This run uses the ASAP7 PDK with modified .lib files. The gates' delay, capacitance and power values were changed, so the results differ from those of the original ASAP7. The other PDK files (.lef, .gds, wire RC) are unchanged.

--- config.mk ---
export PLATFORM = asap7
export DESIGN_NAME = param_bus_cpu_flat
export DESIGN_NICKNAME = d
export VERILOG_FILES = /design/src/rtl/param_bus_cpu_if.sv /design/src/rtl/param_bus_cpu.sv /design/src/flat_wrapper.sv
export SDC_FILE = /design/constraint.sdc
export NUM_CORES = 1
export LEC_CHECK = 0
export CELL_PAD_IN_SITES_DETAIL_PLACEMENT = 1
export CELL_PAD_IN_SITES_GLOBAL_PLACEMENT = 1
export CORE_AREA = 1 1 14.4 14.6
export CORNER = WC
export DETAILED_ROUTE_END_ITERATION = 12
export DIE_AREA = 0 0 15.4 15.6
export DONT_BUFFER_PORTS = 1
export PLACE_DENSITY = 0.83
export SLEW_MARGIN = 20
export SYNTH_ARGS = -nofsm -noshare
export SYNTH_HDL_FRONTEND = slang
export SYNTH_SLANG_ARGS = --single-unit
export WC_NLDM_LIB_FILES = /design/modified/asap7sc7p5t_AO_RVT_SS_nldm_211120.lib /design/modified/asap7sc7p5t_INVBUF_RVT_SS_nldm_220122.lib /design/modified/asap7sc7p5t_OA_RVT_SS_nldm_211120.lib /design/modified/asap7sc7p5t_SIMPLE_RVT_SS_nldm_211120.lib /design/modified/asap7sc7p5t_SEQ_RVT_SS_nldm_220123.lib
--- constraint.sdc ---
# times in ps, capacitances in fF
create_clock -name CLK -period 2270 [get_ports CLK]
set_input_delay 227 -clock CLK [delete_from_list [all_inputs] [get_ports CLK]]
set_output_delay 227 -clock CLK [all_outputs]
set_load 0.5 [all_outputs]
--- src/rtl/param_bus_cpu_if.sv ---
// param_bus_cpu_if: input handshake and internal bus view of the core.
// Master drives IN_DATA/IN_VALID; slave (the core) drives IN_READY/BUS_OUT.
interface param_bus_cpu_if #(
  parameter int WIDTH = 10
) ();
  logic [WIDTH-1:0] IN_DATA;
  logic             IN_VALID;
  logic             IN_READY;
  logic [WIDTH-1:0] BUS_OUT;

  modport master (
    output IN_DATA,
    output IN_VALID,
    input  IN_READY,
    input  BUS_OUT
  );

  modport slave (
    input  IN_DATA,
    input  IN_VALID,
    output IN_READY,
    output BUS_OUT
  );
endinterface

--- src/rtl/param_bus_cpu.sv ---
// param_bus_cpu: multicycle accumulator CPU, NREG x WIDTH register file.
// Ports: CLK, RSTb, bus (handshake + BUS_OUT), PEEK_SEL/DATA, TSTEP, DONE, CARRY, ILLEGAL.
module param_bus_cpu #(
  parameter int WIDTH = 10,
  parameter int NREG  = 4
) (
  input  logic                     CLK,
  input  logic                     RSTb,
  param_bus_cpu_if.slave           bus,
  input  logic [$clog2(NREG)-1:0]  PEEK_SEL,
  output logic [WIDTH-1:0]         PEEK_DATA,
  output logic [1:0]               TSTEP,
  output logic                     DONE,
  output logic                     CARRY,
  output logic                     ILLEGAL
);
  localparam int RW = $clog2(NREG);

  localparam logic [3:0] OP_LDI = 4'd0;
  localparam logic [3:0] OP_MOV = 4'd1;
  localparam logic [3:0] OP_ADD = 4'd2;
  localparam logic [3:0] OP_SUB = 4'd3;
  localparam logic [3:0] OP_AND = 4'd4;
  localparam logic [3:0] OP_OR  = 4'd5;
  localparam logic [3:0] OP_XOR = 4'd6;
  localparam logic [3:0] OP_NOT = 4'd7;

  typedef enum logic [1:0] {
    T0 = 2'd0,
    T1 = 2'd1,
    T2 = 2'd2,
    T3 = 2'd3
  } step_t;

  step_t st_q, st_d;

  logic [WIDTH-1:0] rf [NREG];
  logic [3:0]       op_q;
  logic [RW-1:0]    ra_q;
  logic [RW-1:0]    rb_q;
  logic [WIDTH-1:0] a_q;
  logic [WIDTH-1:0] g_q;
  logic             c_q;
  logic             il_q;
  logic             dn_q;

  logic [WIDTH-1:0] ra_v;
  logic [WIDTH-1:0] rb_v;
  logic [WIDTH:0]   sum;
  logic [WIDTH:0]   dif;

  logic             is_ldi;
  logic             is_mov;
  logic             is_alu;
  logic             is_not;
  logic             is_bad;

  logic             rdy;
  logic [WIDTH-1:0] bus_v;
  logic             we;
  logic [WIDTH-1:0] wd;
  logic             fetch;
  logic             a_ld;
  logic             g_ld;
  logic [WIDTH-1:0] g_d;
  logic             c_ld;
  logic             c_d;
  logic             fin;

  assign ra_v = rf[ra_q];
  assign rb_v = rf[rb_q];

  // Extra top bit carries out of ADD and flags a borrow out of SUB.
  assign sum = {1'b0, a_q} + {1'b0, rb_v};
  assign dif = {1'b0, a_q} - {1'b0, rb_v};

  assign is_bad = op_q[3];
  assign is_ldi = (op_q == OP_LDI);
  assign is_mov = (op_q == OP_MOV);
  assign is_not = (op_q == OP_NOT);
  assign is_alu = !is_bad && !is_ldi
               && !is_mov && !is_not;

  always_comb begin
    st_d  = st_q;
    rdy   = 1'b0;
    bus_v = '0;
    we    = 1'b0;
    wd    = '0;
    fetch = 1'b0;
    a_ld  = 1'b0;
    g_ld  = 1'b0;
    g_d   = '0;
    c_ld  = 1'b0;
    c_d   = 1'b0;
    fin   = 1'b0;
    unique case (st_q)
      T0: begin
        rdy = 1'b1;
        if (bus.IN_VALID) begin
          fetch = 1'b1;
          st_d  = T1;
        end
      end
      T1: begin
        unique case (1'b1)
          is_ldi: begin
            rdy   = 1'b1;
            bus_v = bus.IN_DATA;
            if (bus.IN_VALID) begin
              we  = 1'b1;
              wd  = bus.IN_DATA;
              fin = 1'b1;
            end
          end
          is_mov: begin
            bus_v = rb_v;
            we    = 1'b1;
            wd    = rb_v;
            fin   = 1'b1;
          end
          is_alu, is_not: begin
            bus_v = ra_v;
            a_ld  = 1'b1;
            st_d  = T2;
          end
          is_bad: begin
            fin = 1'b1;
          end
          default: begin
            fin = 1'b1;
          end
        endcase
      end
      T2: begin
        g_ld = 1'b1;
        st_d = T3;
        if (!is_not) bus_v = rb_v;
        unique case (op_q)
          OP_ADD: begin
            g_d  = sum[WIDTH-1:0];
            c_ld = 1'b1;
            c_d  = sum[WIDTH];
          end
          OP_SUB: begin
            g_d  = dif[WIDTH-1:0];
            c_ld = 1'b1;
            c_d  = dif[WIDTH];
          end
          OP_AND:  g_d = a_q & rb_v;
          OP_OR:   g_d = a_q | rb_v;
          OP_XOR:  g_d = a_q ^ rb_v;
          default: g_d = ~a_q;
        endcase
      end
      T3: begin
        bus_v = g_q;
        we    = 1'b1;
        wd    = g_q;
        fin   = 1'b1;
      end
      default: st_d = T0;
    endcase
    if (fin) st_d = T0;
  end

  always_ff @(posedge CLK or negedge RSTb) begin
    if (!RSTb) st_q <= T0;
    else       st_q <= st_d;
  end

  always_ff @(posedge CLK or negedge RSTb) begin
    if (!RSTb) begin
      for (int i = 0; i < NREG; i++)
        rf[i] <= '0;
      op_q <= '0;
      ra_q <= '0;
      rb_q <= '0;
      a_q  <= '0;
      g_q  <= '0;
      c_q  <= 1'b0;
      il_q <= 1'b0;
      dn_q <= 1'b0;
    end else begin
      dn_q <= fin;
      if (fetch) begin
        op_q <= bus.IN_DATA[WIDTH-1 -: 4];
        ra_q <= bus.IN_DATA[2*RW-1:RW];
        rb_q <= bus.IN_DATA[RW-1:0];
        il_q <= bus.IN_DATA[WIDTH-1];
      end
      if (we)   rf[ra_q] <= wd;
      if (a_ld) a_q <= ra_v;
      if (g_ld) g_q <= g_d;
      if (c_ld) c_q <= c_d;
    end
  end

  assign bus.IN_READY = rdy;
  assign bus.BUS_OUT  = bus_v;
  assign PEEK_DATA    = rf[PEEK_SEL];
  assign TSTEP        = st_q;
  assign DONE         = dn_q;
  assign CARRY        = c_q;
  assign ILLEGAL      = il_q;
endmodule
--- src/flat_wrapper.sv ---
// flat-port wrapper written by rule: the top's interface ports become plain ports
module param_bus_cpu_flat 
#(
  parameter int WIDTH = 10,
  parameter int NREG  = 4
)
  (CLK, RSTb, PEEK_SEL, PEEK_DATA, TSTEP, DONE, CARRY, ILLEGAL, bus_IN_DATA, bus_IN_VALID, bus_IN_READY, bus_BUS_OUT);
  param_bus_cpu_if #(.WIDTH(WIDTH)) bus_i ();
  input  logic CLK;
  input  logic RSTb;
  input  logic [$clog2(NREG)-1:0] PEEK_SEL;
  output logic [WIDTH-1:0] PEEK_DATA;
  output logic [1:0] TSTEP;
  output logic DONE;
  output logic CARRY;
  output logic ILLEGAL;
  input wire logic [$bits(bus_i.IN_DATA)-1:0] bus_IN_DATA;
  input wire logic [$bits(bus_i.IN_VALID)-1:0] bus_IN_VALID;
  output wire logic [$bits(bus_i.IN_READY)-1:0] bus_IN_READY;
  output wire logic [$bits(bus_i.BUS_OUT)-1:0] bus_BUS_OUT;
  assign bus_i.IN_DATA = bus_IN_DATA;
  assign bus_i.IN_VALID = bus_IN_VALID;
  assign bus_IN_READY = bus_i.IN_READY;
  assign bus_BUS_OUT = bus_i.BUS_OUT;
  param_bus_cpu #(.WIDTH(WIDTH), .NREG(NREG)) u_core (.CLK(CLK), .RSTb(RSTb), .bus(bus_i), .PEEK_SEL(PEEK_SEL), .PEEK_DATA(PEEK_DATA), .TSTEP(TSTEP), .DONE(DONE), .CARRY(CARRY), .ILLEGAL(ILLEGAL));
endmodule
--- asap7_excerpts/config.mk ---
# Excerpt of asap7/config.mk
# A value set with ?= is a default, which the design's own settings replace.
export DONT_USE_CELLS          = *x1p*_ASAP7* *xp*_ASAP7*
export DONT_USE_CELLS          += SDF* ICG*
export IO_PLACER_H             ?= M4
export IO_PLACER_V             ?= M5
export PLACE_DENSITY ?= 0.60
export MIN_ROUTING_LAYER       ?= M2
export MIN_CLK_ROUTING_LAYER   ?= M4
export MAX_ROUTING_LAYER       ?= M7
--- asap7_excerpts/tech.lef ---
# Excerpt of asap7/lef/asap7_tech_1x_201209.lef
LAYER M2
  TYPE ROUTING ;
  DIRECTION HORIZONTAL ;
  WIDTH 0.018 ;
  PITCH 0.045 0.036 ;
END M2
LAYER M3
  TYPE ROUTING ;
  DIRECTION VERTICAL ;
  PITCH 0.036 ;
  WIDTH 0.018 ;
END M3
LAYER M4
  TYPE ROUTING ;
  DIRECTION HORIZONTAL ;
  PITCH 0.048 ;
  WIDTH 0.024 ;
END M4
LAYER M5
  TYPE ROUTING ;
  DIRECTION VERTICAL ;
  PITCH 0.048 ;
  WIDTH 0.024 ;
END M5
LAYER M6
  TYPE ROUTING ;
  DIRECTION HORIZONTAL ;
  PITCH 0.064 ;
  WIDTH 0.032 ;
END M6
LAYER M7
  TYPE ROUTING ;
  DIRECTION VERTICAL ;
  PITCH 0.064 ;
  WIDTH 0.032 ;
  TYPE ROUTING ;
  DIRECTION VERTICAL ;
END M7
# Excerpt of asap7/lef/asap7sc7p5t_28_R_1x_220121a.lef
SITE asap7sc7p5t
  CLASS CORE ;
  SIZE 0.054 BY 0.270 ;
END asap7sc7p5t
--- asap7_excerpts/setRC.tcl ---
# Excerpt of asap7/setRC.tcl
# kohm/um and fF/um, for estimates until the routed wires are extracted.
set_layer_rc -layer M2 -resistance 4.62311E-02 -capacitance 1.84542E-01
set_layer_rc -layer M3 -resistance 3.63251E-02 -capacitance 1.53955E-01
set_layer_rc -layer M4 -resistance 2.03083E-02 -capacitance 1.89434E-01
set_layer_rc -layer M5 -resistance 1.93005E-02 -capacitance 1.71593E-01
set_layer_rc -layer M6 -resistance 1.18619E-02 -capacitance 1.76146E-01
set_layer_rc -layer M7 -resistance 1.25311E-02 -capacitance 1.47030E-01
set_wire_rc -signal -resistance 3.23151E-02 -capacitance 1.73323E-01
set_wire_rc -clock -resistance 5.13971E-02 -capacitance 1.44549E-01
--- asap7_excerpts/modified/cells.lib ---
/* modified .lib: these are not the original PDK's values */
/* Excerpt of the modified library that the flow read. It holds, for a selection of cell families,
   the type with the most total area after synthesis of the first run. It also covers part of the
   worst setup path after synthesis of the first run. Delay tables are given for some arcs of that
   path, cut to the rows and columns near its slews and loads. Where several tables fit an arc's
   edges, the slowest sets its delay; tables that set no delay on this path are left out. The other
   tables are samples, cut to their first index points. Units and nominal conditions, the same in
   each file, are given once. Other cells, attributes and tables are omitted. */
/* /design/modified/asap7sc7p5t_AO_RVT_SS_nldm_211120.lib (modified) */
library (asap7sc7p5t_AO_RVT_SS_nldm_211120) {
  delay_model : table_lookup;
  capacitive_load_unit (1,ff);
  leakage_power_unit : "1pW";
  time_unit : "1ps";
  voltage_unit : "1V";
  input_threshold_pct_fall : 50;
  input_threshold_pct_rise : 50;
  nom_voltage : 0.63;
  output_threshold_pct_fall : 50;
  output_threshold_pct_rise : 50;
  slew_lower_threshold_pct_fall : 10;
  slew_lower_threshold_pct_rise : 10;
  slew_upper_threshold_pct_fall : 90;
  slew_upper_threshold_pct_rise : 90;
  lu_table_template (delay_template_7x7_x1) {
    variable_1 : input_net_transition;
    variable_2 : total_output_net_capacitance;
  }
  power_lut_template (power_template_7x7_x1) {
    variable_1 : input_transition_time;
    variable_2 : total_output_net_capacitance;
  }
  cell (AO21x1_ASAP7_75t_R) {
    area : 0.08748;
    leakage_power () {
      value : 622.272;
    }
    pin (Y) {
      direction : output;
      function : "(A1 * A2) + (B)";
      timing () {
        related_pin : "A1";
        timing_sense : positive_unate;
        timing_type : combinational;
        cell_rise (delay_template_7x7_x1) {
          index_1 ("5, 10, 20");
          index_2 ("0.72, 1.44");
          values ( \
            "29.9271, 36.2954", \
            "31.4586, 37.8306", \
            "34.4206, 40.7511" \
          );
        }
      }
      internal_power () {
        related_pin : "B";
        when : "(!A1 * !A2)";
        rise_power (power_template_7x7_x1) {
          index_1 ("5, 10");
          index_2 ("0.72, 1.44, 2.88");
          values ( \
            "0.0999066, 0.103184, 0.105689", \
            "0.0970126, 0.100417, 0.103158" \
          );
        }
      }
    }
    pin (A1) {
      direction : input;
      capacitance : 0.504216;
    }
    pin (A2) {
      direction : input;
      capacitance : 0.517687;
    }
    pin (B) {
      direction : input;
      capacitance : 0.518558;
    }
  }
}
/* /design/modified/asap7sc7p5t_INVBUF_RVT_SS_nldm_220122.lib (modified) */
library (asap7sc7p5t_INVBUF_RVT_SS_nldm_211120) {
  lu_table_template (delay_template_7x7_x1) {
    variable_1 : input_net_transition;
    variable_2 : total_output_net_capacitance;
  }
  cell (BUFx2_ASAP7_75t_R) {
    area : 0.0729;
    leakage_power () {
      value : 1565.3;
    }
    pin (Y) {
      direction : output;
      function : "A";
      timing () {
        related_pin : "A";
        timing_sense : positive_unate;
        timing_type : combinational;
        cell_rise (delay_template_7x7_x1) {
          index_1 ("5, 10, 20");
          index_2 ("1.44, 2.88");
          values ( \
            "22.9427, 27.9225", \
            "24.7259, 29.7281", \
            "28.1032, 33.0602" \
          );
        }
      }
    }
    pin (A) {
      direction : input;
      capacitance : 0.41533;
    }
  }
  cell (INVx1_ASAP7_75t_R) {
    area : 0.04374;
    leakage_power () {
      value : 374.794;
    }
    pin (Y) {
      direction : output;
      function : "!A";
      timing () {
        related_pin : "A";
        timing_sense : negative_unate;
        timing_type : combinational;
        cell_fall (delay_template_7x7_x1) {
          index_1 ("40, 80, 160, 320");
          index_2 ("0.72, 1.44, 2.88");
          values ( \
            "24.7888, 32.4762, 44.0554", \
            "33.4299, 44.5118, 60.7584", \
            "45.2381, 60.5403, 82.9275", \
            "60.5508, 82.1099, 113.565" \
          );
        }
      }
    }
    pin (A) {
      direction : input;
      capacitance : 0.590341;
    }
  }
}
/* /design/modified/asap7sc7p5t_OA_RVT_SS_nldm_211120.lib (modified) */
library (asap7sc7p5t_OA_RVT_SS_nldm_211120) {
  lu_table_template (delay_template_7x7_x1) {
    variable_1 : input_net_transition;
    variable_2 : total_output_net_capacitance;
  }
  cell (OA211x2_ASAP7_75t_R) {
    area : 0.11664;
    pin (Y) {
      direction : output;
      function : "(A1 * B * C) + (A2 * B * C)";
      timing () {
        related_pin : "B";
        timing_sense : positive_unate;
        timing_type : combinational;
        when : "(A1 * !A2 * C)";
        cell_rise (delay_template_7x7_x1) {
          index_1 ("20, 40, 80");
          index_2 ("1.44, 2.88");
          values ( \
            "43.3305, 49.9115", \
            "48.5657, 55.1264", \
            "57.5084, 64.1581" \
          );
        }
      }
    }
    pin (A1) {
      direction : input;
      capacitance : 0.37559;
    }
    pin (A2) {
      direction : input;
      capacitance : 0.399564;
    }
    pin (B) {
      direction : input;
      capacitance : 0.302902;
    }
    pin (C) {
      direction : input;
      capacitance : 0.311379;
    }
  }
  cell (OA21x2_ASAP7_75t_R) {
    area : 0.10206;
    leakage_power () {
      value : 1172.97;
    }
    pin (Y) {
      direction : output;
      function : "(A1 * B) + (A2 * B)";
    }
    pin (A1) {
      direction : input;
      capacitance : 0.425794;
    }
    pin (A2) {
      direction : input;
      capacitance : 0.450627;
    }
    pin (B) {
      direction : input;
      capacitance : 0.441235;
    }
  }
}
/* /design/modified/asap7sc7p5t_SIMPLE_RVT_SS_nldm_211120.lib (modified) */
library (asap7sc7p5t_SIMPLE_RVT_SS_nldm_211120) {
  lu_table_template (delay_template_7x7_x1) {
    variable_1 : input_net_transition;
    variable_2 : total_output_net_capacitance;
  }
  power_lut_template (power_template_7x7_x1) {
    variable_1 : input_transition_time;
    variable_2 : total_output_net_capacitance;
  }
  cell (AND2x2_ASAP7_75t_R) {
    area : 0.08748;
    leakage_power () {
      value : 1919.69;
    }
    pin (Y) {
      direction : output;
      function : "(A * B)";
      timing () {
        related_pin : "A";
        timing_sense : positive_unate;
        timing_type : combinational;
        cell_rise (delay_template_7x7_x1) {
          index_1 ("5, 10, 20");
          index_2 ("1.44, 2.88, 5.76");
          values ( \
            "43.6307, 52.3791, 67.7877", \
            "45.8293, 54.5734, 69.9928", \
            "49.8684, 58.5853, 73.9999" \
          );
        }
      }
    }
    pin (A) {
      direction : input;
      capacitance : 0.429596;
    }
    pin (B) {
      direction : input;
      capacitance : 0.470772;
    }
  }
  cell (MAJx2_ASAP7_75t_R) {
    area : 0.13122;
    leakage_power () {
      value : 1049.35;
    }
    pin (Y) {
      direction : output;
      function : "(A * B) + (A * C) + (B * C)";
      timing () {
        related_pin : "B";
        timing_sense : positive_unate;
        timing_type : combinational;
        when : "(A * !C)";
        cell_fall (delay_template_7x7_x1) {
          index_1 ("20, 40, 80");
          index_2 ("1.44, 2.88, 5.76");
          values ( \
            "50.3694, 56.1528, 65.5633", \
            "56.679, 62.5519, 71.9821", \
            "68.4202, 74.3424, 83.7801" \
          );
        }
      }
    }
    pin (A) {
      direction : input;
      capacitance : 0.478057;
    }
    pin (B) {
      direction : input;
      capacitance : 0.899758;
    }
    pin (C) {
      direction : input;
      capacitance : 0.759054;
    }
  }
  cell (NAND2x1_ASAP7_75t_R) {
    area : 0.08748;
    leakage_power () {
      value : 469.154;
    }
    pin (Y) {
      direction : output;
      function : "(!A) + (!B)";
      timing () {
        related_pin : "A";
        timing_sense : negative_unate;
        timing_type : combinational;
        cell_rise (delay_template_7x7_x1) {
          index_1 ("5, 10");
          index_2 ("0.72, 1.44");
          values ( \
            "15.7, 20.6783", \
            "17.4246, 22.4456" \
          );
        }
      }
      internal_power () {
        related_pin : "B";
        rise_power (power_template_7x7_x1) {
          index_1 ("5, 10");
          index_2 ("0.72, 1.44");
          values ( \
            "0.235348, 0.242709", \
            "0.225682, 0.234899" \
          );
        }
      }
    }
    pin (A) {
      direction : input;
      capacitance : 0.91565;
    }
    pin (B) {
      direction : input;
      capacitance : 0.9152;
    }
  }
  cell (NOR2x1_ASAP7_75t_R) {
    area : 0.08748;
    leakage_power () {
      value : 960.296;
    }
    pin (Y) {
      direction : output;
      function : "(!A * !B)";
      timing () {
        related_pin : "A";
        timing_sense : negative_unate;
        timing_type : combinational;
        cell_rise (delay_template_7x7_x1) {
          index_1 ("20, 40, 80");
          index_2 ("1.44, 2.88, 5.76, 11.52");
          values ( \
            "32.3705, 45.3803, 71.0608, 122.311", \
            "39.0719, 52.7404, 78.4938, 129.585", \
            "47.5696, 63.9241, 92.4277, 143.875" \
          );
        }
      }
    }
    pin (A) {
      direction : input;
      capacitance : 0.799174;
    }
    pin (B) {
      direction : input;
      capacitance : 0.812306;
    }
  }
  cell (OR2x2_ASAP7_75t_R) {
    area : 0.08748;
    leakage_power () {
      value : 768.693;
    }
    pin (Y) {
      direction : output;
      function : "(A) + (B)";
      timing () {
        related_pin : "A";
        timing_sense : positive_unate;
        timing_type : combinational;
        cell_rise (delay_template_7x7_x1) {
          index_1 ("5, 10, 20");
          index_2 ("1.44, 2.88, 5.76");
          values ( \
            "28.36, 34.1287, 44.5696", \
            "30.4073, 36.1705, 46.6442", \
            "34.2863, 40.0347, 50.4832" \
          );
        }
      }
    }
    pin (A) {
      direction : input;
      capacitance : 0.449382;
    }
    pin (B) {
      direction : input;
      capacitance : 0.46248;
    }
  }
  cell (TIEHIx1_ASAP7_75t_R) {
    area : 0.04374;
    leakage_power () {
      value : 0.620686;
    }
    pin (H) {
      direction : output;
      function : "1";
    }
  }
  cell (XNOR2x2_ASAP7_75t_R) {
    area : 0.16038;
    leakage_power () {
      value : 1574.38;
    }
    pin (Y) {
      direction : output;
      function : "(A * B) + (!A * !B)";
      timing () {
        related_pin : "A";
        timing_sense : positive_unate;
        timing_type : combinational;
        when : "B";
        cell_rise (delay_template_7x7_x1) {
          index_1 ("5, 10");
          index_2 ("1.44, 2.88");
          values ( \
            "48.6611, 57.6415", \
            "50.6806, 59.6642" \
          );
        }
      }
    }
    pin (A) {
      direction : input;
      capacitance : 0.75784;
    }
    pin (B) {
      direction : input;
      capacitance : 0.721384;
    }
  }
}
/* /design/modified/asap7sc7p5t_SEQ_RVT_SS_nldm_220123.lib (modified) */
library (asap7sc7p5t_SEQ_RVT_SS_nldm_220123) {
  lu_table_template (delay_template_7x7) {
    variable_1 : input_net_transition;
    variable_2 : total_output_net_capacitance;
  }
  power_lut_template (passive_power_template_7x1) {
    variable_1 : input_transition_time;
  }
  cell (DFFASRHQNx1_ASAP7_75t_R) {
    area : 0.37908;
    leakage_power () {
      value : 1801.98;
    }
    pin (QN) {
      direction : output;
      function : "IQN";
      timing () {
        related_pin : "CLK";
        timing_sense : non_unate;
        timing_type : rising_edge;
        cell_fall (delay_template_7x7) {
          index_1 ("5, 10");
          index_2 ("0.72, 1.44, 2.88");
          values ( \
            "70.7039, 78.9346, 91.4267", \
            "72.3161, 80.5654, 93.06" \
          );
        }
      }
    }
    pin (CLK) {
      direction : input;
      capacitance : 0.364545;
      internal_power () {
        when : "(!D * !RESETN * !SETN * !QN)";
        rise_power (passive_power_template_7x1) {
          index_1 ("5, 10, 20");
          values ( \
            "0.222881, 0.221231, 0.218616" \
          );
        }
      }
    }
    pin (D) {
      direction : input;
      capacitance : 0.443361;
    }
    pin (RESETN) {
      direction : input;
      capacitance : 0.591381;
    }
    pin (SETN) {
      direction : input;
      capacitance : 0.862184;
    }
    ff (IQN,IQNN) {
      clear : "!SETN";
      clocked_on : "CLK";
      next_state : "!D";
      preset : "!RESETN";
    }
  }
}
The following results are with the modified .lib, not the original.
# Cells and area after synthesis of the first run, for the excerpt's cell types
synth_cell_usage:
  columns: ["cell_type", "n", "area_um2"]
  rows:
  - ["DFFASRHQNx1", 72, 27.294]
  - ["NAND2x1", 98, 8.573]
  - ["AO21x1", 97, 8.486]
  - ["OA21x2", 78, 7.961]
  - ["OA211x2", 52, 6.065]
  - ["BUFx2", 52, 3.791]
  - ["NOR2x1", 38, 3.324]
  - ["INVx1", 59, 2.581]
  - ["OR2x2", 23, 2.012]
  - ["XNOR2x2", 12, 1.925]
  - ["MAJx2", 14, 1.837]
  - ["AND2x2", 17, 1.487]
  - ["TIEHIx1", 1, 0.044]
  - ["types not in the excerpt (24)", 118, 14.813]
  - ["total", 731, 90.192]

# Cell delays on the worst setup path before layout of the first run
# OpenSTA, ideal clock, no wires.
synth_launch:
  path_type: "flip-flop to flip-flop"
  launch_clock_arrival_ps: 0.0
synth_path_arcs:
  columns: ["cell_type", "arc", "edges", "in_slew_ps", "load_fF", "arc_delay_ps"]
  rows:
  - ["DFFASRHQNx1", "CLK to QN", "rise to fall", 0.0, 0.92, 71.3]
  - ["BUFx6f", "A to Y", "fall to fall", 33.2, 5.81, 34.6]
  - ["BUFx12f", "A to Y", "fall to fall", 16.4, 7.91, 27.3]
  - ["BUFx6f", "A to Y", "fall to fall", 13.8, 6.24, 28.6]
  - ["OA211x2", "A2 to Y", "fall to fall", 16.7, 2.14, 55.2]
  - ["NOR2x1", "A to Y", "fall to rise", 28.4, 3.17, 51.1]
  - ["INVx1", "A to Y", "rise to fall", 74.7, 2.38, 53.1]
  - ["FAx1", "CI to CON", "fall to rise", 56.8, 1.35, 54.6]
  - ["INVx1", "A to Y", "rise to fall", 81.6, 0.90, 36.4]
  - ["MAJx2", "B to Y", "fall to fall", 38.8, 0.76, 53.5]
  - ["MAJx2", "C to Y", "fall to fall", 16.7, 2.01, 49.6]
  - ["MAJx2", "C to Y", "fall to fall", 23.9, 1.52, 49.8]
  - ["MAJx2", "C to Y", "fall to fall", 21.7, 0.80, 46.2]
  - ["OA211x2", "A2 to Y", "fall to fall", 17.9, 0.97, 50.4]
  - ["OAI21x1", "B to Y", "fall to rise", 22.4, 0.30, 11.9]
  - ["OA211x2", "B to Y", "rise to rise", 23.0, 0.42, 39.4]
  - ["BUFx2", "A to Y", "rise to rise", 16.6, 0.44, 23.5]
synth_path_end:
  arrival_time_ps: 736.8
  t_required_ps: 2241.1
  path_slack_ps: 1504.3

The following results are with the modified .lib, not the original.
==> flow_summary.yaml, run 1 <==
run_status:
  outcome: "completed"
timing:
  max_slew_margin_pct: 30.2
  setup_viol: 0
  finalMaxSlewViolations: 0
  hold_viol: 0
  fin_crit_sh_pct: 40.6
  fin_tns_setup_ps: 0
  fmax_mhz: 1080
  tightest_slew_ps: 223
  finalCriticalPeriod_ps: 922
  fin_skew_ps: 6.34
  rsz0062_at_grt: "no"
global_route:
  grt_max_degree: 73
  grt_overflow: 0
  grt_usage_pct: 11.4
  grt_pass1_vias: 6459
  grt_pass1_wl_um: 3490
worst_setup_path:
  cp_data_arrival_time_ps: 695
  cp_num_buf_inv: 1
  cpPeakStageDelay_ps: 146
  end_kind: "output port"
  start_kind: "flop"
  path_cells: "INVx1, AND2x2, AND2x2, OA21x2, OR2x2, AO221x1"
  critPathTopFamily: "simple AND/OR/NAND/NOR gates"
  critPathSlowestCell: "AND2x2"
  required_ps: 2043
  cp_max_fo: 23
  crit_top_cell: "AND2x2"
  crit_type: "flop to output port"
power_and_ir_drop:
  pwr_density_cell_mw_per_mm2: 3290
  ir_drop_v: 0.000811
  finalPower_w: 0.000310
  leakage_nw: 445
logic_synthesis:
  synth_area_leader_cell: "DFFASRHQNx1"
  ys_warn_count: 1
  ys_types: 37
  synth-seq-cells: 72
  ys_async_sr_fraction_pct: 100
  synth_commonest_cells: "NAND2x1, AO21x1, OA21x2"
  syn_inst: 731
  yosysMostFrequentCell: "NAND2x1"
  synth_top_area_share_pct: 30.3
  seq_area_frac_synth_pct: 30.3
  synthesis.area_um2: 90.2
  synthFlopType: "DFFASRHQNx1"
  synth_area_leaders: "DFFASRHQNx1, NAND2x1, AO21x1, OA21x2, OA211x2"
  syn-mean-instance-area_um2: 0.123
floorplanning:
  fp-row-count: 50
  dieHeight_um: 15.6
  start_util_pct: 50.1
  dieArea_um2: 240
  die_w_um: 15.4
  num_io_pins: 41
  core_area_um2: 180
route:
  wl_per_cell_um: 2.61
  drtPass1Iterations: 7
  viasPerCell: 8.12
  drt_iter0_drc: 192
  vias: 7040
  drc: 0
  routed_wl_um: 2270
  ant_nets: 0
finish:
  utilization_pct: 52.2
  fillers: 1282
  layout-drive-gt1-share_pct: 30.6
  multi_input_area_um2: 55.3
  regArea_um2: 27.3
  area_delta_synth_final_pct: 4.30
  stdcell_area_um2: 94.1
  nNetsFinal: 779
  antenna_cells: 0
clocking:
  clk-insertion-delay-late_ps: 85
  ctsLongestPathBuffers: 2
  numCtsBuffers: 9
  cts_hold_buf: 0
  clk_pin_slew_ps: 34
  cts_resized: 0
  clock_sinks: 72
  cts_root_buf: "BUFx4"
  cts_tree: "done"
  post-cts-setup-buffers: 0
  cts.htree.levels: 3
placement:
  port_buffers: 0
  placed_cell_area_um2: 92.1
  place.gp.congestion: 0.616
  dp_hpwl_um: 1660
hold_path:
  min_path_type: "flop to flop"
run:
  maxCapViolations: 0
-- worst paths after layout --
check,from,to,slack (ps),cells past startpoint
max,u_core.TSTEP[0]$_DFFE_PN0P_,bus_BUS_OUT[1],1348,6
min reg2reg,u_core.g_q[0]$_DFFE_PN0P_,u_core.g_q[0]$_DFFE_PN0P_,75,1
max reg2reg,u_core.rb_q[0]$_DFFE_PN0P_,u_core.g_q[6]$_DFFE_PN0P_,1392,13
max in group asynchronous,RSTb,u_core.rf[11]$_DFFE_PN0P_,2128,0
min in group asynchronous,RSTb,u_core.DONE$_DFF_PN0_,109,0
min,u_core.g_q[0]$_DFFE_PN0P_,u_core.g_q[0]$_DFFE_PN0P_,75,1
-- cells in the final DEF, fill, tap and decap left out, types with 2 or more instances in the layout --
cell	n
AO32x1	9
AO21x1	97
OR2x2	23
OR3x1	15
MAJx2	14
XNOR2x2	12
AOI221x1	2
XNOR2x1	3
NAND2x1	98
AO22x1	11
BUFx4	9
INVx1	58
AND4x1	5
AOI21x1	8
OR4x1	2
NOR2x1	38
AOI22x1	3
OA21x2	78
XOR2x2	3
AO21x2	3
AND3x1	7
OAI21x1	11
OA22x2	3
TIEHIx1	72
AND2x2	17
BUFx3	10
INVx3	2
BUFx4f	2
INVx2	2
DFFASRHQNx1	72
AO211x2	2
OA211x2	52
AO221x1	19
-- routing by layer --
metal  up-vias  GRT usage, %  wire (µm)
M1        2542             -          -
M6           0             0          0
M2        4000          25.7        810
M3         438          24.5       1170
M4          60          1.98        220
M7           -             0          0
M5           0          2.80         62
-- where the power goes --
group / internal [W] / switching, W
sequential: 0.0000543 / 0.0000205
clock: 0.0000118 / 0.00000994
combinational: 0.000123 / 0.0000895
-- registers in the layout, indices dropped and copies added, names as in the netlist --
name          count
u_core.DONE       1
u_core.rb_q       2
u_core.rf        40
u_core.CARRY      1
u_core.op_q       4
u_core.ra_q       2
u_core.g_q       10
u_core.a_q       10
u_core.TSTEP      2
-- layout make-up --
| cell class | count | area share (%) |
|---|---|---|
| multi-input cells | 538 | 58.8 |
| flip-flops and latches | 72 | 29.0 |
| tie cells | 72 | 3.35 |
| well taps | 100 | 3.10 |
| inverters | 60 | 2.82 |
| clock buffers | 12 | 1.69 |
| repair buffers | 10 | 0.930 |
| clock inverters | 3 | 0.263 |
-- kinds of logic (layout without fill, tap and decap cells) --
logic type / Yosys count / count (layout) / synth area share (%)
other: 1 / 72 / 0.0485
AOI/OAI and AO/OA: 299 / 299 / 35.7
xor gates and xnor gates: 18 / 18 / 3.25
adders and majority gates: 15 / 15 / 2.26
and+or+nand+nor: 206 / 206 / 20.2
buffers and inverters: 120 / 85 / 8.33
DFF: 72 / 72 / 30.3
-- through the flow --
stage / hold slack [ps] / worst slack (ps) / instances
3_3_place_gp: 74.8 / 1414 / 850
5_1_grt: 77.2 / 1322 / 867
2_1_floorplan: 70.7 / 1504 / 802
6_report: 75.2 / 1348 / 867
3_5_place_dp: 74.2 / 1400 / 850
4_1_cts: 74.7 / 1352 / 865
Power figures use the tool's default switching activity.
==> run 2, diff against run 1 <==
--- a/config.mk
+++ b/config.mk
@@ -5,12 +5,13 @@
 export SDC_FILE = /design/constraint.sdc
 export NUM_CORES = 1
 export LEC_CHECK = 0
+export ABC_AREA = 1
 export CELL_PAD_IN_SITES_DETAIL_PLACEMENT = 1
 export CELL_PAD_IN_SITES_GLOBAL_PLACEMENT = 1
-export CORE_AREA = 1 1 14.4 14.6
+export CORE_AREA = 1 1 14.9 15.1
 export CORNER = WC
 export DETAILED_ROUTE_END_ITERATION = 12
-export DIE_AREA = 0 0 15.4 15.6
+export DIE_AREA = 0 0 15.9 16.1
 export DONT_BUFFER_PORTS = 1
 export PLACE_DENSITY = 0.83
 export SLEW_MARGIN = 20
==> constraint.sdc (replaced) <==
# times in ps, capacitances in fF
create_clock -name CLK -period 910 [get_ports CLK]
set_input_delay 91 -clock CLK [delete_from_list [all_inputs] [get_ports CLK]]
set_output_delay 91 -clock CLK [all_outputs]
set_load 0.5 [all_outputs]
The following results are with the modified .lib, not the original.
==> run 2 against run 1 <==
Final area is 8.3% higher. Clock power is 140% higher. Global-route usage is 0.58 points higher. Power grew to 2.5 times the previous value. Clock-buffer cell count stayed put. Sequential share of layout area is 2.2 points lower. Via count is 5.9% higher. Wire length is 8.3% higher. Register-to-register slack worse by 1200 ps. Synthesized area is 6.5% higher. Sequential cell count stayed put. Final cell count is 12% higher. Highest routed layer unchanged.
==> flow_summary.yaml, run 2 <==
run_status:
  outcome: "completed"
logic_synthesis:
  synthSimpleGateAreaFrac_pct: 24.8
  seq_area_frac_synth_pct: 28.4
  yosys.area_share.xor_xnor_pct: 0.531
  synth_commonest_cells: "AO21x1, INVx1, NAND2x1"
  yosysMostFrequentCell: "AO21x1"
  ys_async_sr_fraction_pct: 100
  synth-compound-area-share_pct: 35.3
  synth_top_area_share_pct: 28.4
  synth_comb_area_leader: "compound AO/OA/AOI/OAI gates"
  syn_inst: 802
  synthFlopType: "DFFASRHQNx1"
  syn-mean-instance-area_um2: 0.120
  synthesis.area_um2: 96.0
  ys_warn_count: 1
  synth_area_leader_cell: "DFFASRHQNx1"
  synth-seq-cells: 72
  synth_area_leaders: "DFFASRHQNx1, AO21x1, OAI21x1, NAND2x1, NOR2x1"
  synth_adder_area_share_pct: 1.03
  ys_types: 42
power_and_ir_drop:
  switching_power_w: 0.000373
  seq_power_share_pct: 22.7
  pwr_density_cell_mw_per_mm2: 7620
  leakage_nw: 508
  ir_drop_v: 0.00190
  p_comb_share_pct: 70.4
  clkPwrFrac_pct: 6.9
  p_int_w: 0.000403
  swShare_pct: 48.0
worst_setup_path:
  required_ps: 819
  start_kind: "flop"
  r2r_start: "u_core.rb_q[0]$_DFFE_PN0P_"
  critPathSlowestCell: "DFFASRHQNx1"
  cp_num_buf_inv: 3
  cpPeakStageDelay_ps: 137
  end_kind: "output port"
  critPathTopFamily: "simple AND/OR/NAND/NOR gates"
  cp_data_arrival_time_ps: 695
  cp_max_fo: 10
  path_cells: "INVx2, NOR2x2, INVx1, NOR2x1, INVx2, NOR2x1, OR3x1, AO21x1"
  worstSetupStartpoint: "u_core.TSTEP[0]$_DFFE_PN0P_"
  crit_type: "flop to output port"
placement:
  place.gp.congestion: 0.608
  placed_cell_area_um2: 99.7
  dp_hpwl_um: 1970
  dp_cells: 950
  port_buffers: 0
floorplanning:
  start_util_pct: 50.4
  die_w_um: 15.9
  num_io_pins: 41
  dieArea_um2: 256
  fp-row-count: 51
  dieHeight_um: 16.1
  core_area_um2: 190
route:
  vias: 7456
  drc: 0
  wl_per_cell_um: 2.53
  ant_nets: 0
  routed_wl_um: 2460
  drtPass1Iterations: 4
  drt_iter0_drc: 162
  viasPerCell: 7.69
finish:
  antenna_cells: 0
  top_register: "u_core.rf"
  layout_commonest_cell: "AO21x1"
  layout-drive-gt1-share_pct: 20.6
  final_cells: 969
  final_cell_mix: "AO21x1, INVx1, NAND2x1"
  reg_top3: "u_core.rf (40), u_core.a_q (10), u_core.g_q (10)"
  stdcell_area_um2: 102
  largest_reg_flops: 40
  nNetsFinal: 878
  area_delta_synth_final_pct: 6.13
clocking:
  ctsLongestPathBuffers: 2
  clock_sinks: 72
  numCtsBuffers: 9
  cts_tree: "done"
  cts_hold_buf: 1
  cts.htree.levels: 3
  post-cts-setup-buffers: 0
  clk-insertion-delay-late_ps: 86
  clk_pin_slew_ps: 33
  cts_root_buf: "BUFx4"
timing:
  fin_skew_ps: 6.39
  fin_crit_sh_pct: 86.4
  hold_viol: 0
  fin_tns_setup_ps: 0
  max_slew_margin_pct: 25.5
  finalCriticalPeriod_ps: 786
  finalMaxSlewViolations: 0
  tightest_slew_ps: 238
  rsz0062_at_grt: "no"
  setup_viol: 0
  fmax_mhz: 1270
global_route:
  grt_max_degree: 73
  grt_overflow: 0
  grt_usage_pct: 11.9
  grt_pass1_vias: 6918
  grt_pass1_wl_um: 3790
run:
  maxCapViolations: 0
hold_path:
  min_path_type: "input pin to async pin"
run 2: final timing paths:
| path | cells past startpoint | endpoint | slack (ps) |
|---|---|---|---|
| worst max-delay path | 8 | bus_BUS_OUT[3] | 124 |
| worst min-delay path | 1 | u_core.g_q[7]$_DFFE_PN0P_ | 11 |
| worst max register to register | 14 | u_core.g_q[4]$_DFFE_PN0P_ | 177 |
| worst min register to register | 1 | u_core.g_q[3]$_DFFE_PN0P_ | 81 |
| max in group asynchronous | 1 | u_core.rf[33]$_DFFE_PN0P_ | 832 |
| min in group CLK | 1 | u_core.op_q[2]$_DFFE_PN0P_ | 15 |
run 2: cells by family after synthesis:
group	Yosys count
AOI/OAI and AO/OA	313
xor gates and xnor gates	3
adders and majority gates	7
buffers and inverters	162
DFF	72
other	1
and+or+nand+nor	244
run 2: layout make-up:
type / count / area, µm²
clock inverter: 4 / 0.292
multi-input combinational: 567 / 59.2
timing repair buffer: 14 / 1.57
tie: 72 / 3.15
sequential: 72 / 27.3
tap: 102 / 2.97
fill: 1427 / 88.4
inverter: 126 / 5.90
clock buffer: 12 / 1.50
run 2: routing by layer:
layer	wire [µm]	GRT usage (%)	share of wire (%)
M4	210	2.08	8.6
M6	0	0	0
M7	0	0	0
M5	83	3.20	3.4
M3	1270	25.1	52
M2	893	27.5	36
run 2: per-stage QoR:
step / power [W] / util (%) / hold WS (ps) / setup slack [ps]
after floorplan: 0.000654 / - / 66.1 / 264
after CTS: 0.000774 / 53.4 / 13.2 / 126
after global placement: 0.000705 / 52.1 / 68.4 / 203
after detailed placement: 0.000720 / 52.4 / 68.5 / 182
after global routing: 0.000809 / 53.5 / 7.69 / 87.7
final: 0.000776 / 53.5 / 10.5 / 124
run 2: worst reg2reg max path, stage by stage, from the launching register on:
cell	delay (ps)
DFFASRHQNx1	93
BUFx3	86
NOR2x1	57
OA21x2	56
OAI21x1	36
INVx1	39
FAx1	60
INVx1	37
MAJx2	51
OAI21x1	36
NOR2x1	37
AO21x1	50
AND2x2	48
OAI22x1	23
INVx2	21
run 2: power by group through the flow:
| stage | combinational, W | sequential, W | clock [W] |
|---|---|---|---|
| finish | 0.000547 | 0.000177 | 0.0000532 |
| global route | 0.000573 | 0.000179 | 0.0000565 |
| CTS | 0.000545 | 0.000176 | 0.0000537 |
| detailed placement | 0.000542 | 0.000178 | 0 |
| global placement | 0.000529 | 0.000177 | 0 |
| floorplan | 0.000494 | 0.000160 | 0 |
==> run 3, diff against run 2 <==
--- a/config.mk
+++ b/config.mk
@@ -14,6 +14,7 @@
 export DIE_AREA = 0 0 15.9 16.1
 export DONT_BUFFER_PORTS = 1
 export PLACE_DENSITY = 0.83
+export REMOVE_ABC_BUFFERS = 1
 export SLEW_MARGIN = 20
 export SYNTH_ARGS = -nofsm -noshare
 export SYNTH_HDL_FRONTEND = slang
The following results are with the modified .lib, not the original.
==> run 3 against run 2 <==
Sequential cell count unchanged. Largest cell class unchanged. Combinational power about the same. Sequential share of layout area about the same. Sequential power hardly changed. Clock skew is 0.46 ps lower. Global-route usage about the same. Critical path type unchanged. Clock power is essentially flat. Worst setup slack gained 8.2 ps. Final area down 0.17%. Maximum frequency rose by 1.1%.
==> flow_summary.yaml, run 3 (same netlist as run 2, synthesis figures left out) <==
run_status:
  outcome: "completed"
timing:
  fin_crit_sh_pct: 85.5
  fin_tns_setup_ps: 0
  setup_viol: 0
  finalMaxSlewViolations: 0
  fmax_mhz: 1290
  fin_skew_ps: 5.93
  tightest_slew_ps: 243
  rsz0062_at_grt: "no"
  finalCriticalPeriod_ps: 778
  hold_viol: 0
  max_slew_margin_pct: 24.2
floorplanning:
  dieHeight_um: 16.1
  fp-row-count: 51
  dieArea_um2: 256
  num_io_pins: 41
  start_util_pct: 50.4
  core_area_um2: 190
  die_w_um: 15.9
finish:
  largest_reg_flops: 40
  area_delta_synth_final_pct: 5.95
  final_cells: 968
  layout_commonest_cell: "AO21x1"
  antenna_cells: 0
  reg_top3: "u_core.rf (40), u_core.a_q (10), u_core.g_q (10)"
  top_register: "u_core.rf"
  nNetsFinal: 877
  final_cell_mix: "AO21x1, INVx1, NAND2x1"
  layout-drive-gt1-share_pct: 20.6
  fillers: 1408
worst_setup_path:
  cp_max_fo: 10
  r2r_slack_ps: 185
  cp_data_arrival_time_ps: 687
  reg2regPathDepth: 14
  crit_type: "flop to output port"
  required_ps: 819
  end_kind: "output port"
  path_cells: "INVx2, NOR2x2, INVx1, NOR2x1, INVx2, NOR2x1, OR3x1, AO21x1"
  cpPeakStageDelay_ps: 135
  start_kind: "flop"
  critPathTopFamily: "simple AND/OR/NAND/NOR gates"
  r2r_start: "u_core.rb_q[0]$_DFFE_PN0P_"
  cp_num_buf_inv: 3
  critPathSlowestCell: "DFFASRHQNx1"
  r2r-end: "u_core.g_q[6]$_DFFE_PN0P_"
power_and_ir_drop:
  ir_drop_v: 0.00169
  pwr_density_cell_mw_per_mm2: 7620
  leakage_nw: 503
clocking:
  clk_pin_slew_ps: 34
  ctsLongestPathBuffers: 2
  post-cts-setup-buffers: 0
  cts_tree: "done"
  clk-insertion-delay-late_ps: 87
  cts_hold_buf: 1
  clock_sinks: 72
  cts.htree.levels: 3
  numCtsBuffers: 9
  cts_root_buf: "BUFx4"
route:
  viasPerCell: 7.64
  vias: 7395
  ant_nets: 0
  drtPass1Iterations: 4
  drc: 0
  wl_m3_um: 1290
  drt_iter0_drc: 155
  routed_wl_um: 2470
  wl_per_cell_um: 2.55
  wl_m2_um: 884
  m4_wirelength_um: 225
global_route:
  grt_max_degree: 73
  grt_overflow: 0
  grt_usage_pct: 11.9
  grt_pass1_wl_um: 3810
  grt_pass1_vias: 7021
hold_path:
  min_path_type: "input pin to async pin"
run:
  maxCapViolations: 0
placement:
  port_buffers: 0
  dp_hpwl_um: 1990
  place.gp.congestion: 0.599
  dp_cells: 949
## run 3: cell types whose count changed in the layout (fill, tap and decap cells not counted), sizes merged
cell / before / now
BUF: 26 / 23
INV: 130 / 132
## run 3: worst max-delay path by stage
stage / slack, ps / to / cells past startpoint / startpoint
floorplan: 50 / u_core.g_q[6]$_DFFE_PN0P_ / 14 / u_core.rb_q[0]$_DFFE_PN0P_
global placement: 212 / u_core.g_q[4]$_DFFE_PN0P_ / 14 / u_core.rb_q[0]$_DFFE_PN0P_
detailed placement: 196 / u_core.g_q[4]$_DFFE_PN0P_ / 14 / u_core.rb_q[0]$_DFFE_PN0P_
CTS: 129 / bus_BUS_OUT[3] / 8 / u_core.TSTEP[0]$_DFFE_PN0P_
global route: 98 / bus_BUS_OUT[3] / 8 / u_core.TSTEP[0]$_DFFE_PN0P_
finish: 132 / bus_BUS_OUT[3] / 8 / u_core.TSTEP[0]$_DFFE_PN0P_
## run 3: layer usage
metal | up-vias | track usage [%] | share of wire, %
M1 | 2711 | - | -
M2 | 4199 | 26.9 | 36
M3 | 428 | 25.3 | 52
M4 | 57 | 2.52 | 9.1
M5 | 0 | 2.91 | 2.8
M6 | 0 | 0 | 0
M7 | - | 0 | 0
## run 3: area by class of cell
class | count | area [µm²] | share of cell area [%]
inverter | 126 | 5.90 | 5.80
tie | 72 | 3.15 | 3.10
multi-input combinational | 567 | 59.2 | 58.2
sequential | 72 | 27.3 | 26.8
clock inverter | 6 | 0.437 | 0.430
timing repair buffer | 13 | 1.40 | 1.38
clock buffer | 10 | 1.36 | 1.33
tap | 102 | 2.97 | 2.92
## run 3: metrics by stage
stage	util, %	setup slack (ps)	area, µm²	power [W]	hold WS [ps]
floorplan	-	50.1	95.6	0.000642	66.1
CTS	53.3	129	102	0.000773	11.3
global route	53.4	97.9	102	0.000807	6.17
detailed placement	52.3	196	99.5	0.000719	68.5
finish	53.4	132	102	0.000775	10.7
global placement	52.0	212	99.1	0.000704	68.6
## run 3: where the power goes
part	internal (W)	switching, W	total, W
clock network	0.0000269	0.0000260	0.0000529
registers	0.000130	0.0000476	0.000178
logic	0.000244	0.000300	0.000544
